===== src/rtl/wash_controller.sv =====
// ----------------------------------------------------------------------------
// wash_controller
//   Washing-machine sequencer: FILL -> SHAKE -> DRAIN repeated (rinses+1)
//   times, then SPIN -> DONE. Phase lengths come from an internal timer.
//   A fill that never sees the drum full within FILL_TIMEOUT cycles lands
//   in FAULT, which is left only through reset_n.
//
// Optional feature macro: WASH_PAUSE_EN
//   When defined, adds input `pause`. While pause=1 in FILL/SHAKE/DRAIN/SPIN
//   the state, timer and pass counter freeze, the actuators are forced off
//   and busy stays high.
//
// Ports:
//   clock       in   system clock, rising edge
//   reset_n     in   asynchronous active-low reset
//   start       in   begin a program (sampled only in IDLE)
//   full        in   drum-full level sensor
//   dry         in   drum-dry sensor, ends SPIN early
//   rinses      in   extra rinse passes, latched on start
//   valve       out  water inlet open
//   drain       out  drain pump on
//   shake_mode  out  agitate motor
//   turn_mode   out  spin motor
//   busy        out  program in progress
//   done        out  one-cycle completion pulse
//   fault       out  fill timeout, sticky
//   pause       in   (WASH_PAUSE_EN only) freeze the active phase
// ----------------------------------------------------------------------------
module wash_controller #(
    parameter int unsigned CNT_W        = 8,
    parameter int unsigned SHAKE_TICKS  = 8,
    parameter int unsigned SPIN_TICKS   = 6,
    parameter int unsigned FILL_TIMEOUT = 20,
    parameter int unsigned RINSE_W      = 2
) (
    input  logic               clock,
    input  logic               reset_n,
    input  logic               start,
    input  logic               full,
    input  logic               dry,
    input  logic [RINSE_W-1:0] rinses,
    output logic               valve,
    output logic               drain,
    output logic               shake_mode,
    output logic               turn_mode,
    output logic               busy,
    output logic               done,
    output logic               fault
`ifdef WASH_PAUSE_EN
    ,
    input  logic               pause
`endif
);

    typedef enum logic [2:0] {
        S_IDLE,
        S_FILL,
        S_SHAKE,
        S_DRAIN,
        S_SPIN,
        S_DONE,
        S_FAULT
    } state_t;

    localparam logic [CNT_W-1:0] FILL_LAST  = CNT_W'(FILL_TIMEOUT - 1);
    localparam logic [CNT_W-1:0] SHAKE_LAST = CNT_W'(SHAKE_TICKS - 1);
    localparam logic [CNT_W-1:0] SPIN_LAST  = CNT_W'(SPIN_TICKS - 1);

    state_t             state_q, state_d;
    logic [CNT_W-1:0]   timer_q, timer_d;
    logic [RINSE_W-1:0] pass_q,  pass_d;
    logic [RINSE_W-1:0] rin_q,   rin_d;
    logic               frozen;

`ifdef WASH_PAUSE_EN
    // Pause only acts on the four working phases.
    assign frozen = pause && ((state_q == S_FILL) || (state_q == S_SHAKE) ||
                              (state_q == S_DRAIN) || (state_q == S_SPIN));
`else
    assign frozen = 1'b0;
`endif

    always_ff @(posedge clock or negedge reset_n) begin
        if (!reset_n) begin
            state_q <= S_IDLE;
            timer_q <= '0;
            pass_q  <= '0;
            rin_q   <= '0;
        end else begin
            state_q <= state_d;
            timer_q <= timer_d;
            pass_q  <= pass_d;
            rin_q   <= rin_d;
        end
    end

    // Next-state logic
    always_comb begin
        state_d = state_q;
        pass_d  = pass_q;
        rin_d   = rin_q;
        if (!frozen) begin
            unique case (state_q)
                S_IDLE: begin
                    if (start) begin
                        state_d = S_FILL;
                        rin_d   = rinses;
                        pass_d  = '0;
                    end
                end
                S_FILL: begin
                    // full has priority over the timeout on the same cycle
                    if (full)                    state_d = S_SHAKE;
                    else if (timer_q == FILL_LAST) state_d = S_FAULT;
                end
                S_SHAKE: begin
                    if (timer_q == SHAKE_LAST) state_d = S_DRAIN;
                end
                S_DRAIN: begin
                    if (!full) begin
                        if (pass_q == rin_q) begin
                            state_d = S_SPIN;
                        end else begin
                            state_d = S_FILL;
                            pass_d  = pass_q + 1'b1;
                        end
                    end
                end
                S_SPIN: begin
                    if (dry || (timer_q == SPIN_LAST)) state_d = S_DONE;
                end
                S_DONE:  state_d = S_IDLE;
                S_FAULT: state_d = S_FAULT;
                default: state_d = S_IDLE;
            endcase
        end

        if (frozen)                 timer_d = timer_q;
        else if (state_d != state_q) timer_d = '0;
        else                         timer_d = timer_q + 1'b1;
    end

    // Moore output decode; pause only masks the actuators
    always_comb begin
        valve      = 1'b0;
        drain      = 1'b0;
        shake_mode = 1'b0;
        turn_mode  = 1'b0;
        busy       = 1'b0;
        done       = 1'b0;
        fault      = 1'b0;
        unique case (state_q)
            S_FILL:  begin valve = 1'b1;      busy = 1'b1; end
            S_SHAKE: begin shake_mode = 1'b1; busy = 1'b1; end
            S_DRAIN: begin drain = 1'b1;      busy = 1'b1; end
            S_SPIN:  begin turn_mode = 1'b1;  drain = 1'b1; busy = 1'b1; end
            S_DONE:  begin done = 1'b1;       busy = 1'b1; end
            S_FAULT: fault = 1'b1;
            default: ;
        endcase
        if (frozen) begin
            valve      = 1'b0;
            drain      = 1'b0;
            shake_mode = 1'b0;
            turn_mode  = 1'b0;
        end
    end

endmodule


===== config.mk =====
export PLATFORM = ihp-sg13g2
export DESIGN_NAME = wash_controller
export DESIGN_NICKNAME = d
export VERILOG_FILES = /design/src/rtl/wash_controller.sv
export SDC_FILE = /design/constraint.sdc
export NUM_CORES = 1
export LEC_CHECK = 0
export ABC_CLOCK_PERIOD_IN_PS = 3400
export BUFFER_PORTS_ARGS = -buffer_cell sg13g2_buf_2
export CORE_AREA = 24 24 87 90
export CTS_BUF_LIST = sg13g2_buf_4 sg13g2_buf_8 sg13g2_buf_16
export DETAILED_ROUTE_END_ITERATION = 10
export DIE_AREA = 0 0 111 114
export PLACE_DENSITY = 0.74
export SLEW_MARGIN = 20
export SYNTH_ARGS = -nofsm -noshare
export SYNTH_HDL_FRONTEND = slang
export SYNTH_SLANG_ARGS = --single-unit

===== constraint.sdc =====
create_clock -name clock -period 3.4 [get_ports clock]
set_input_delay 0.51 -clock clock [delete_from_list [all_inputs] [get_ports clock]]
set_output_delay 0.51 -clock clock [all_outputs]
set_load 0.01 [all_outputs]

# == Word level (Yosys, flattened, before mapping) ==
# Index checks and enable logic that the tools add are counted.
# Widths: inputs -> output; s select.
# word_totals
wordCells,47
reg_bits,15
in_bits,7
out_inout_bits,7
# classes
n_eq_ne,14
n_addsub,2
n_reduce_logical,7
mux,20
# ops
cell,count
$mux 3,7
$pmux 3 s6,1
$eq 8x3->1 const B,2
$eq 3x3->1 const B,3
$add 8x1->8 const B,1
$eq 8x5->1 const B,1
$mux 8,1
$mux 1,7
$eq 3x2->1 const B,2
$mux 2,3
$ne 2x2->1 const B,3
$reduce_or 5->1,1
$pmux 2 s2,1
$reduce_and 4->1,1
$eq 3x1->1 const B,1
$logic_not 3->1,1
$ne 3x3->1,1
$add 2x1->2 const B,1
$eq 2x2->1,1
$reduce_and 2->1,1
$reduce_bool 2->1,1
$reduce_or 2->1,1
$logic_or 1x1->1,1

# == Longest topological paths before layout ==
# Gate-level depths: netlist (run 1).
# logic_depth
ltp_word,6
ltp_mapped,7
depth_no_buf,5

# == Worst setup path after synthesis (run 1) ==
# Ideal clock, no wire load.
# synth_timing
path_type,input -> register
startpoint,input port start
endpoint,register timer_q[0]
setup_slack_ns,2.204
setup_ns,0.124
required_time_ns,3.276
arrival_ns,1.071
n_path_buf,1
path_stages,6
cell_sequence,inv_1 o21ai_1 a221oi_1 a21o_2 buf_8 a21oi_2
# synth_via
elab_chain_cells,4
# synth_lines
element,line,source
"start, declared",38,"input logic start,"
$mux 3,105,if (start) begin
$pmux 3 s6,103,unique case (state_q)
$ne 3x3->1,139,else if (state_d != state_q) timer_d = '0;
$mux 8,139,
via timer_d[0],70,"logic [CNT_W-1:0] timer_q, timer_d;"
"end signal, assigned",91,timer_q <= timer_d;
"end, declared",70,
# The timed path passes the listed nets, and every way through them passes these cells.
# A chain may end at the register's enable or synchronous reset.

# == Final worst setup path (run 1) ==
# layout_timing
startpoint,register state_q[0]
endpoint,output port done
# layout_via
elab_chain_cells,2
# layout_lines
element,line,source
"start, declared",69,"state_t state_q, state_d;"
"start signal, assigned",90,state_q <= state_d;
$eq 3x3->1,152,unique case (state_q)
$mux 1,152,
"end, declared",47,"output logic done,"
# Every way passes these cells.

==> results of run 1 <==
metal layers:
| layer | routed length (um) | global-route usage | vias up |
|---|---|---|---|
| Metal5 | 0 | 0 | - |
| Metal2 | 1620 | 0.0922 | 339 |
| Metal3 | 1230 | 0.0546 | 20 |
| Metal1 | - | - | 416 |
| Metal4 | 83 | 0 | 0 |
state kept, by name, summed over array words and instances (netlist names):
signal and count:
timer_q 8, state_q 3, pass_q 2, rin_q 2
report_power, final:
group / total (uW) / switching (uW) / internal, uW
Clock: 96.4 / 41.7 / 54.6
Sequential: 232 / 0.441 / 232
Combinational: 7.39 / 4.31 / 3.07
area by class of cell:
cell class | instances | area [um2] | area share
multi-input cells | 81 | 878 | 0.470
inverters | 5 | 29.0 | 0.0155
flip-flops and latches | 15 | 735 | 0.394
clock buffers | 5 | 72.6 | 0.0389
clock inverters | 1 | 5.44 | 0.00292
repair buffers | 17 | 147 | 0.0787
path summary, 6_finish.rpt:
| check | start | endpoint | slack [ns] | cells after the start |
|---|---|---|---|---|
| min in group asynchronous | reset_n | timer_q[5]$_DFF_PN0_ | 0.58 | 1 |
| setup / recovery | state_q[0]$_DFF_PN0_ | done | 1.91 | 4 |
| hold / removal | rin_q[0]$_DFFE_PN0P_ | rin_q[0]$_DFFE_PN0P_ | 0.33 | 1 |
| hold reg to reg | rin_q[0]$_DFFE_PN0P_ | rin_q[0]$_DFFE_PN0P_ | 0.33 | 1 |
| setup reg to reg | state_q[2]$_DFF_PN0_ | timer_q[3]$_DFF_PN0_ | 1.95 | 5 |
| max in group asynchronous | reset_n | timer_q[2]$_DFF_PN0_ | 2.52 | 2 |
cell usage in the layout, fill, tap and decap left out, types with 4 or more instances in the layout:
cell type  Yosys  routed
buf_1          1       4
o21ai_1        8       8
xnor2_1        5       5
inv_1          4       5
buf_4          2       5
buf_2          0      13
nand3_1        8       8
a21oi_2        8       8
nor2_1         8       8
xor2_1         4       4
dfrbpq_1      15      15
nand2_1        5       5
nor2b_1        6       6
a21oi_1        4       4
kinds of logic (layout without fill, tap and decap cells):
family	after synthesis	in the layout	synth area share
AND/OR/NAND/NOR	45	45	0.238
multiplexers	2	2	0.0207
AO/OA/AOI/OAI	25	25	0.169
buffers and inverters	11	28	0.0778
XOR/XNOR	9	9	0.0747
flip-flops	15	15	0.420
through the flow:
| step | setup WS [ns] | hold slack (ns) | area [um2] |
|---|---|---|---|
| floorplan | 2.20 | 0.295 | 1750 |
| global placement | 1.79 | 0.309 | 1790 |
| detailed placement | 1.76 | 0.325 | 1790 |
| CTS | 1.92 | 0.335 | 1870 |
| global route | 1.82 | 0.346 | 1870 |
| finish | 1.91 | 0.330 | 1870 |
==> flow_metrics.py, run 1 <==
metrics = {
    "critical_path": {
        "slowest_delay_ns": 0.20,
        "crit_chain": "buf_1, nor2b_1, and2_1, buf_2",
        "critPathBufInv": 2,
        "cp_top_family": "simple AND/OR/NAND/NOR gates",
        "cp-start-kind": "flip-flop",
        "cp_max_fo": 8,
        "critPathCaptureType": "primary output",
        "criticalPathCategory": "flip-flop to primary output",
        "worstPathArrival_ns": 0.98,
        "critPathSlowestCell": "dfrbpq_1",
        "cp_data_required_time_ns": 2.89,
    },
    "sta": {
        "grt_setup_unrepaired": "no",
        "period_share": 0.438,
        "final_hold_viol_count": 0,
        "slew_headroom": 0.807,
        "setup-tns-final_ns": 0,
        "setup_violations": 0,
        "drv_slew": 0,
        "fin_worst_skew_ns": 0.00234,
        "tightest_slew_ns": 0.484,
        "finalCriticalPeriod_ns": 1.49,
        "fmax_mhz": 672,
        "drv_fanout": 0,
    },
    "pwr": {
        "power.density_nw_per_um2": 180,
        "irDropWorstVdd_v": 0.00114,
        "power_leakage_uw": 0.130,
        "p_total_uw": 336,
    },
    "clock_tree": {
        "postCtsSetupBuffers": 0,
        "htree_levels": 2,
        "insertion_delay_ns": 0.18,
        "cts_root_buf": "buf_4",
        "clockBufferDepth": 2,
        "cts_tree": "done",
        "clk_pin_slew_worst_paths_ns": 0.04,
        "cts.sinks": 15,
        "cts_resized": 0,
        "cts_hold_buf": 0,
        "cts_made_buffers": 5,
    },
    "floorplanning": {
        "coreArea_um2": 3800,
        "die_area_um2": 12700,
        "fp.dieH_um": 114,
        "io_pins": 14,
        "start_util": 0.460,
        "dieWidth_um": 111,
        "tap-cell-count": 0,
        "rows": 16,
    },
    "cells_and_area": {
        "n_antenna_cell": 0,
        "final_cells": 124,
        "fin_util": 0.491,
        "syn2layout_area_growth_pct": 6.74,
        "fill_cells": 229,
        "drive_gt1_frac": 0.234,
        "nNetsFinal": 132,
    },
    "detailed_routing": {
        "routed_wl_mm": 2.93,
        "drt_pass1_iterations": 4,
        "vias_per_cell": 6.25,
        "wl_per_cell_um": 23.6,
        "route.detailed.drc": 0,
        "drtIter0Drc": 32,
        "num_vias": 775,
        "ant_nets": 0,
    },
    "synth": {
        "yosysWarnings": 1,
        "syn_area_per_cell_um2": 16.3,
        "ys_seq_area_frac": 0.420,
        "ys.flop_type": "dfrbpq_1",
        "ys_seq_elements": 15,
        "yosys-top-cells-area": "dfrbpq_1, a21oi_2, nand3_1",
        "yosysMostFrequentCell": "dfrbpq_1",
        "yosys-top-cells-count": "dfrbpq_1, a21oi_2, nand3_1, nor2_1, o21ai_1",
        "synth_cells": 107,
        "yosysUniqueCellTypes": 27,
        "synth_top_area_frac": 0.420,
        "synth_nets": 114,
        "netlist_area_um2": 1750,
        "yosys.area.top_type": "dfrbpq_1",
    },
    "grt": {
        "antenna_found_initial": 0,
        "grt_max_degree": 9,
        "grt_first_pass_wirelength_mm": 4.78,
        "grt_usage": 0.0354,
        "grt_overflow": 0,
        "grt_pass1_vias": 785,
    },
    "placed_design": {
        "gp_congestion": 0.494,
        "dp_hpwl_mm": 2.30,
        "numPortBuffers": 13,
        "post-place-cells": 118,
    },
    "min_path": {
        "hp-class": "flip-flop to flip-flop",
    },
    "status": {
        "status": "finished, final reports clean",
    },
    "run": {
        "maxCapViolCount": 0,
    },
}
No activity file was read; power rests on OpenSTA's default activity.
==> inputs of run 2 (changes only) <==
ABC_CLOCK_PERIOD_IN_PS = 1500   (was 3400)
clock period = 1.5 ns   (was 3.4 ns; I/O delays follow)
==> flow_metrics.py, run 2 (synthesis results as in run 1) <==
metrics = {
    "clock_tree": {
        "clk_pin_slew_worst_paths_ns": 0.04,
        "htree_levels": 2,
        "cts_resized": 0,
        "cts.sinks": 15,
        "postCtsSetupBuffers": 0,
        "cts_hold_buf": 0,
        "clockBufferDepth": 2,
        "cts_made_buffers": 5,
        "insertion_delay_ns": 0.18,
        "cts_root_buf": "buf_4",
        "cts_tree": "done",
    },
    "detailed_routing": {
        "routed_wl_mm": 2.97,
        "route.detailed.drc": 0,
        "ant_nets": 0,
        "drt_pass1_iterations": 4,
        "dr_wl_metal4_um": 73,
        "vias_per_cell": 6.19,
        "drtIter0Drc": 30,
        "num_vias": 786,
        "wl_metal2_mm": 1.64,
        "dr_wl_metal3_mm": 1.26,
        "wl_per_cell_um": 23.4,
    },
    "min_path": {
        "hp-class": "input pin to async pin",
    },
    "sta": {
        "setup_violations": 0,
        "fin_worst_skew_ns": 0.00435,
        "setup-tns-final_ns": 0,
        "drv_slew": 0,
        "tightest_slew_ns": 0.258,
        "slew_headroom": 0.897,
        "fmax_mhz": 752,
        "grt_setup_unrepaired": "no",
        "period_share": 0.886,
        "final_hold_viol_count": 0,
        "drv_fanout": 0,
        "finalCriticalPeriod_ns": 1.33,
    },
    "cells_and_area": {
        "fin_util": 0.497,
        "syn2layout_area_growth_pct": 7.99,
        "top_regs": "timer_q: 8 flops, state_q: 3 flops",
        "drive_gt1_frac": 0.228,
        "final_cell_mix": "dfrbpq_1, buf_2",
        "largest-register": "timer_q",
        "largest_register_ffs": 8,
        "nNetsFinal": 135,
        "final_common_cell": "dfrbpq_1",
        "n_antenna_cell": 0,
    },
    "floorplanning": {
        "dieWidth_um": 111,
        "coreArea_um2": 3800,
        "rows": 16,
        "start_util": 0.460,
        "io_pins": 14,
        "die_area_um2": 12700,
        "fp.dieH_um": 114,
        "tap-cell-count": 0,
    },
    "placed_design": {
        "numPortBuffers": 13,
        "dp_hpwl_mm": 2.30,
        "gp_congestion": 0.491,
    },
    "pwr": {
        "internal_power_uw": 657,
        "comb_power_share": 0.023,
        "irDropWorstVdd_v": 0.00340,
        "power_leakage_uw": 0.128,
        "power.density_nw_per_um2": 404,
        "p_sw_uw": 106,
        "p_sw_frac": 0.139,
        "clkPwrFrac": 0.287,
        "pwr-share-seq": 0.691,
    },
    "grt": {
        "grt_overflow": 0,
        "grt_pass1_vias": 804,
        "grt_usage": 0.0352,
        "grt_max_degree": 9,
        "grt_first_pass_wirelength_mm": 4.79,
        "antenna_found_initial": 0,
    },
    "critical_path": {
        "criticalPathCategory": "flip-flop to flip-flop",
        "cp_data_required_time_ns": 1.56,
        "critPathCaptureType": "flip-flop",
        "cp-start-kind": "flip-flop",
        "worstPathArrival_ns": 1.39,
        "cp_max_fo": 8,
    },
    "run": {
        "maxCapViolCount": 0,
    },
    "status": {
        "status": "finished, final reports clean",
    },
}
run 2: worst paths after layout:
path	from	endpoint	slack (ns)	cells past startpoint
worst min register to register	rin_q[1]$_DFFE_PN0P_	rin_q[1]$_DFFE_PN0P_	0.33	1
min in group clock	rinses[1]	rin_q[1]$_DFFE_PN0P_	0.24	2
worst max register to register	state_q[1]$_DFF_PN0_	timer_q[6]$_DFF_PN0_	0.17	6
worst max-delay path	state_q[1]$_DFF_PN0_	timer_q[6]$_DFF_PN0_	0.17	6
max in group asynchronous	reset_n	pass_q[0]$_DFFE_PN0P_	1.00	2
worst min-delay path	reset_n	timer_q[7]$_DFF_PN0_	0.23	1
run 2: per-stage QoR:
| step | hold WS, ns | power [uW] | setup slack [ns] | std cells | instance area (um2) |
|---|---|---|---|---|---|
| after floorplan | 0.295 | 536 | 0.404 | 107 | 1750 |
| after global placement | 0.313 | 549 | 0.228 | 121 | 1810 |
| after detailed placement | 0.322 | 549 | 0.184 | 121 | 1810 |
| after CTS | 0.222 | 768 | 0.176 | 127 | 1890 |
| after global routing | 0.216 | 793 | 0.0245 | 127 | 1890 |
| final | 0.227 | 763 | 0.170 | 127 | 1890 |
run 2: worst max-delay path, stage by stage, from the launching register on:
cell,delay (ns)
dfrbpq_1,0.26
or2_1,0.19
o21ai_1,0.09
a221oi_1,0.24
nand3_1,0.12
buf_1,0.22
a21oi_2,0.09
run 2: cell type report:
class	instances	area, um2
Fill cell	228	1910
Multi-Input combinational cell	81	878
Sequential cell	15	735
Timing Repair Buffer	20	169
Clock buffer	5	72.6
Inverter	5	29.0
Clock inverter	1	5.44
run 2: per-layer routing:
metal   track usage  part of all wire  up-vias
Metal5            0                 0        -
Metal2       0.0906              0.55      354
Metal4      0.00270             0.025        0
Metal1            -                 -      419
Metal3       0.0529              0.42       13
run 2: power groups by stage:
stage          combinational (uW)  sequential (uW)  clock (uW)
3_5_place_dp                 17.2              532           0
4_1_cts                      17.3              527         224
5_1_grt                      19.2              526         247
2_1_floorplan                4.19              532           0
6_report                     17.2              527         219
3_3_place_gp                 17.0              532           0
==> inputs of run 3 (changes only) <==
ABC_AREA = 1   (was unset)
PLACE_DENSITY = 0.73   (was 0.74)
==> flow_metrics.py, run 3 <==
metrics = {
    "cells_and_area": {
        "final_common_cell": "inv_1",
        "final_cell_mix": "inv_1, dfrbpq_1, buf_2, nand2_2",
        "largest-register": "timer_q",
        "top_regs": "timer_q: 8 flops, state_q: 3 flops",
        "largest_register_ffs": 8,
        "nNetsFinal": 143,
        "n_antenna_cell": 0,
        "fin_util": 0.501,
        "syn2layout_area_growth_pct": 12.4,
        "drive_gt1_frac": 0.363,
        "post-route-cell-area_um2": 1910,
    },
    "synth": {
        "ys.flop_type": "dfrbpq_1",
        "yosys-top-cells-count": "dfrbpq_1, inv_1, nand2_2",
        "ys_seq_area_frac": 0.433,
        "synth_top_area_frac": 0.433,
        "synth_cells": 114,
        "netlist_area_um2": 1700,
        "syn_area_per_cell_um2": 14.9,
        "yosysWarnings": 1,
        "yosys.area.top_type": "dfrbpq_1",
        "yosysUniqueCellTypes": 24,
        "ys_seq_elements": 15,
        "synth_nets": 121,
        "yosys-top-cells-area": "dfrbpq_1, nand2_2, xnor2_1",
    },
    "sta": {
        "setup_violations": 0,
        "grt_setup_unrepaired": "no",
        "fin_worst_skew_ns": 0.00132,
        "fin_hold_ws_ns": 0.231,
        "setup-tns-final_ns": 0,
        "drv_slew": 0,
        "slew_headroom": 0.912,
        "drv_fanout": 0,
        "fmax_mhz": 850,
        "finalCriticalPeriod_ns": 1.18,
        "tightest_slew_ns": 0.221,
        "final_hold_viol_count": 0,
        "period_share": 0.785,
    },
    "min_path": {
        "holdCritStartpoint": "rinses[1]",
        "hp-class": "input pin to flip-flop",
        "hold_end": "rin_q[1]$_DFFE_PN0P_",
        "worstHoldPathCells": 2,
    },
    "critical_path": {
        "cp_max_fo": 7,
        "reg2reg_slack_ns": 0.33,
        "cp_data_required_time_ns": 1.27,
        "cp-start-kind": "flip-flop",
        "crit-reg2reg-capture": "timer_q[0]$_DFF_PN0_",
        "reg2reg_depth": 8,
        "criticalPathCategory": "flip-flop to primary output",
        "worstPathArrival_ns": 0.95,
        "regToRegStartpoint": "state_q[0]$_DFF_PN0_",
        "critPathCaptureType": "primary output",
    },
    "detailed_routing": {
        "num_vias": 773,
        "dr_wl_metal4_um": 57,
        "dr_wl_metal3_mm": 1.33,
        "wl_per_cell_um": 21.1,
        "route.detailed.drc": 0,
        "routed_wl_mm": 2.84,
        "vias_per_cell": 5.73,
        "drtIter0Drc": 40,
        "ant_nets": 0,
        "drt_pass1_iterations": 4,
        "wl_metal2_mm": 1.46,
    },
    "placed_design": {
        "placed_cell_area_um2": 1830,
        "gp_congestion": 0.511,
        "dp_hpwl_mm": 2.26,
        "numPortBuffers": 13,
    },
    "clock_tree": {
        "cts_resized": 0,
        "clockBufferDepth": 2,
        "postCtsSetupBuffers": 0,
        "cts_tree": "done",
        "insertion_delay_ns": 0.18,
        "htree_levels": 2,
        "cts_hold_buf": 0,
        "cts_made_buffers": 5,
        "cts.sinks": 15,
        "cts_root_buf": "buf_4",
        "clk_pin_slew_worst_paths_ns": 0.04,
    },
    "floorplanning": {
        "io_pins": 14,
        "fp.dieH_um": 114,
        "start_util": 0.446,
        "rows": 16,
        "tap-cell-count": 0,
        "dieWidth_um": 111,
        "coreArea_um2": 3800,
        "die_area_um2": 12700,
    },
    "status": {
        "status": "finished, final reports clean",
    },
    "pwr": {
        "power_leakage_uw": 0.125,
        "p_sw_uw": 508,
        "pwr-share-seq": 0.512,
        "irDropWorstVdd_v": 0.00473,
        "clkPwrFrac": 0.143,
        "p_sw_frac": 0.327,
        "comb_power_share": 0.345,
        "internal_power_uw": 1040,
        "power.density_nw_per_um2": 814,
    },
    "grt": {
        "grt_first_pass_wirelength_mm": 4.68,
        "grt_max_degree": 9,
        "grt_usage": 0.0344,
        "grt_overflow": 0,
        "grt_pass1_vias": 829,
        "antenna_found_initial": 0,
    },
    "run": {
        "maxCapViolCount": 0,
    },
}
run 3: changes by cell type after synthesis, sizes merged, moves of 5 or more:
cell | previous run | this run
o21ai | 8 | 2
nand2 | 5 | 20
a21oi | 12 | 7
nor2 | 8 | 16
buf | 6 | 0
nor3 | 3 | 12
inv | 5 | 19
nand3 | 8 | 3
run 3: per-stage QoR:
step	setup slack, ns	total power [uW]	cells
after floorplan	0.491	1180	114
after global placement	0.340	1320	129
after detailed placement	0.325	1340	129
after CTS	0.308	1570	135
after global routing	0.208	1660	135
final	0.323	1550	135
run 3: metal layers:
layer / vias to the layer above / part of all wire / global-route usage
Metal1: 420 / - / -
Metal5: - / 0 / 0
Metal2: 342 / 0.51 / 0.0810
Metal4: 0 / 0.020 / 0
Metal3: 11 / 0.47 / 0.0594
run 3: layout make-up:
class	count	area [um2]
Timing Repair Buffer	15	132
Multi-Input combinational cell	80	844
Fill cell	236	1900
Sequential cell	15	735
Clock inverter	1	5.44
Inverter	19	118
Clock buffer	5	72.6
run 3: how the worst max path moves through the flow:
| stage | startpoint | endpoint | slack (ns) | cells past startpoint |
|---|---|---|---|---|
| final | state_q[0]$_DFF_PN0_ | drain | 0.32 | 5 |
| after floorplan | state_q[2]$_DFF_PN0_ | timer_q[0]$_DFF_PN0_ | 0.49 | 11 |
| after global routing | timer_q[0]$_DFF_PN0_ | timer_q[1]$_DFF_PN0_ | 0.21 | 8 |
| after CTS | state_q[0]$_DFF_PN0_ | drain | 0.31 | 5 |
| after detailed placement | state_q[2]$_DFF_PN0_ | timer_q[4]$_DFF_PN0_ | 0.32 | 8 |
| after global placement | state_q[2]$_DFF_PN0_ | timer_q[3]$_DFF_PN0_ | 0.34 | 8 |
run 3: worst max-delay path: stages, from the launching register on:
cell	delay, ns
dfrbpq_1	0.26
inv_2	0.08
nand2_1	0.06
nor2_1	0.17
or2_1	0.12
buf_2	0.08
run 3: power groups by stage:
stage               clock network [uW]  registers, uW  logic, uW
floorplan                            0            779        404
global placement                     0            797        525
detailed placement                   0            802        540
CTS                                228            796        545
global route                       247            808        609
finish                             222            794        536
run 3: cells by family (layout without fill, tap and decap cells):
| family | count (synthesis) | in the layout | share of synthesized area |
|---|---|---|---|
| muxes | 2 | 2 | 0.0214 |
| xor gates and xnor gates | 8 | 8 | 0.0685 |
| AOI/OAI and AO/OA | 10 | 10 | 0.0609 |
| and+or+nand+nor | 60 | 60 | 0.347 |
| DFF | 15 | 15 | 0.433 |
| buffers and inverters | 19 | 40 | 0.0695 |
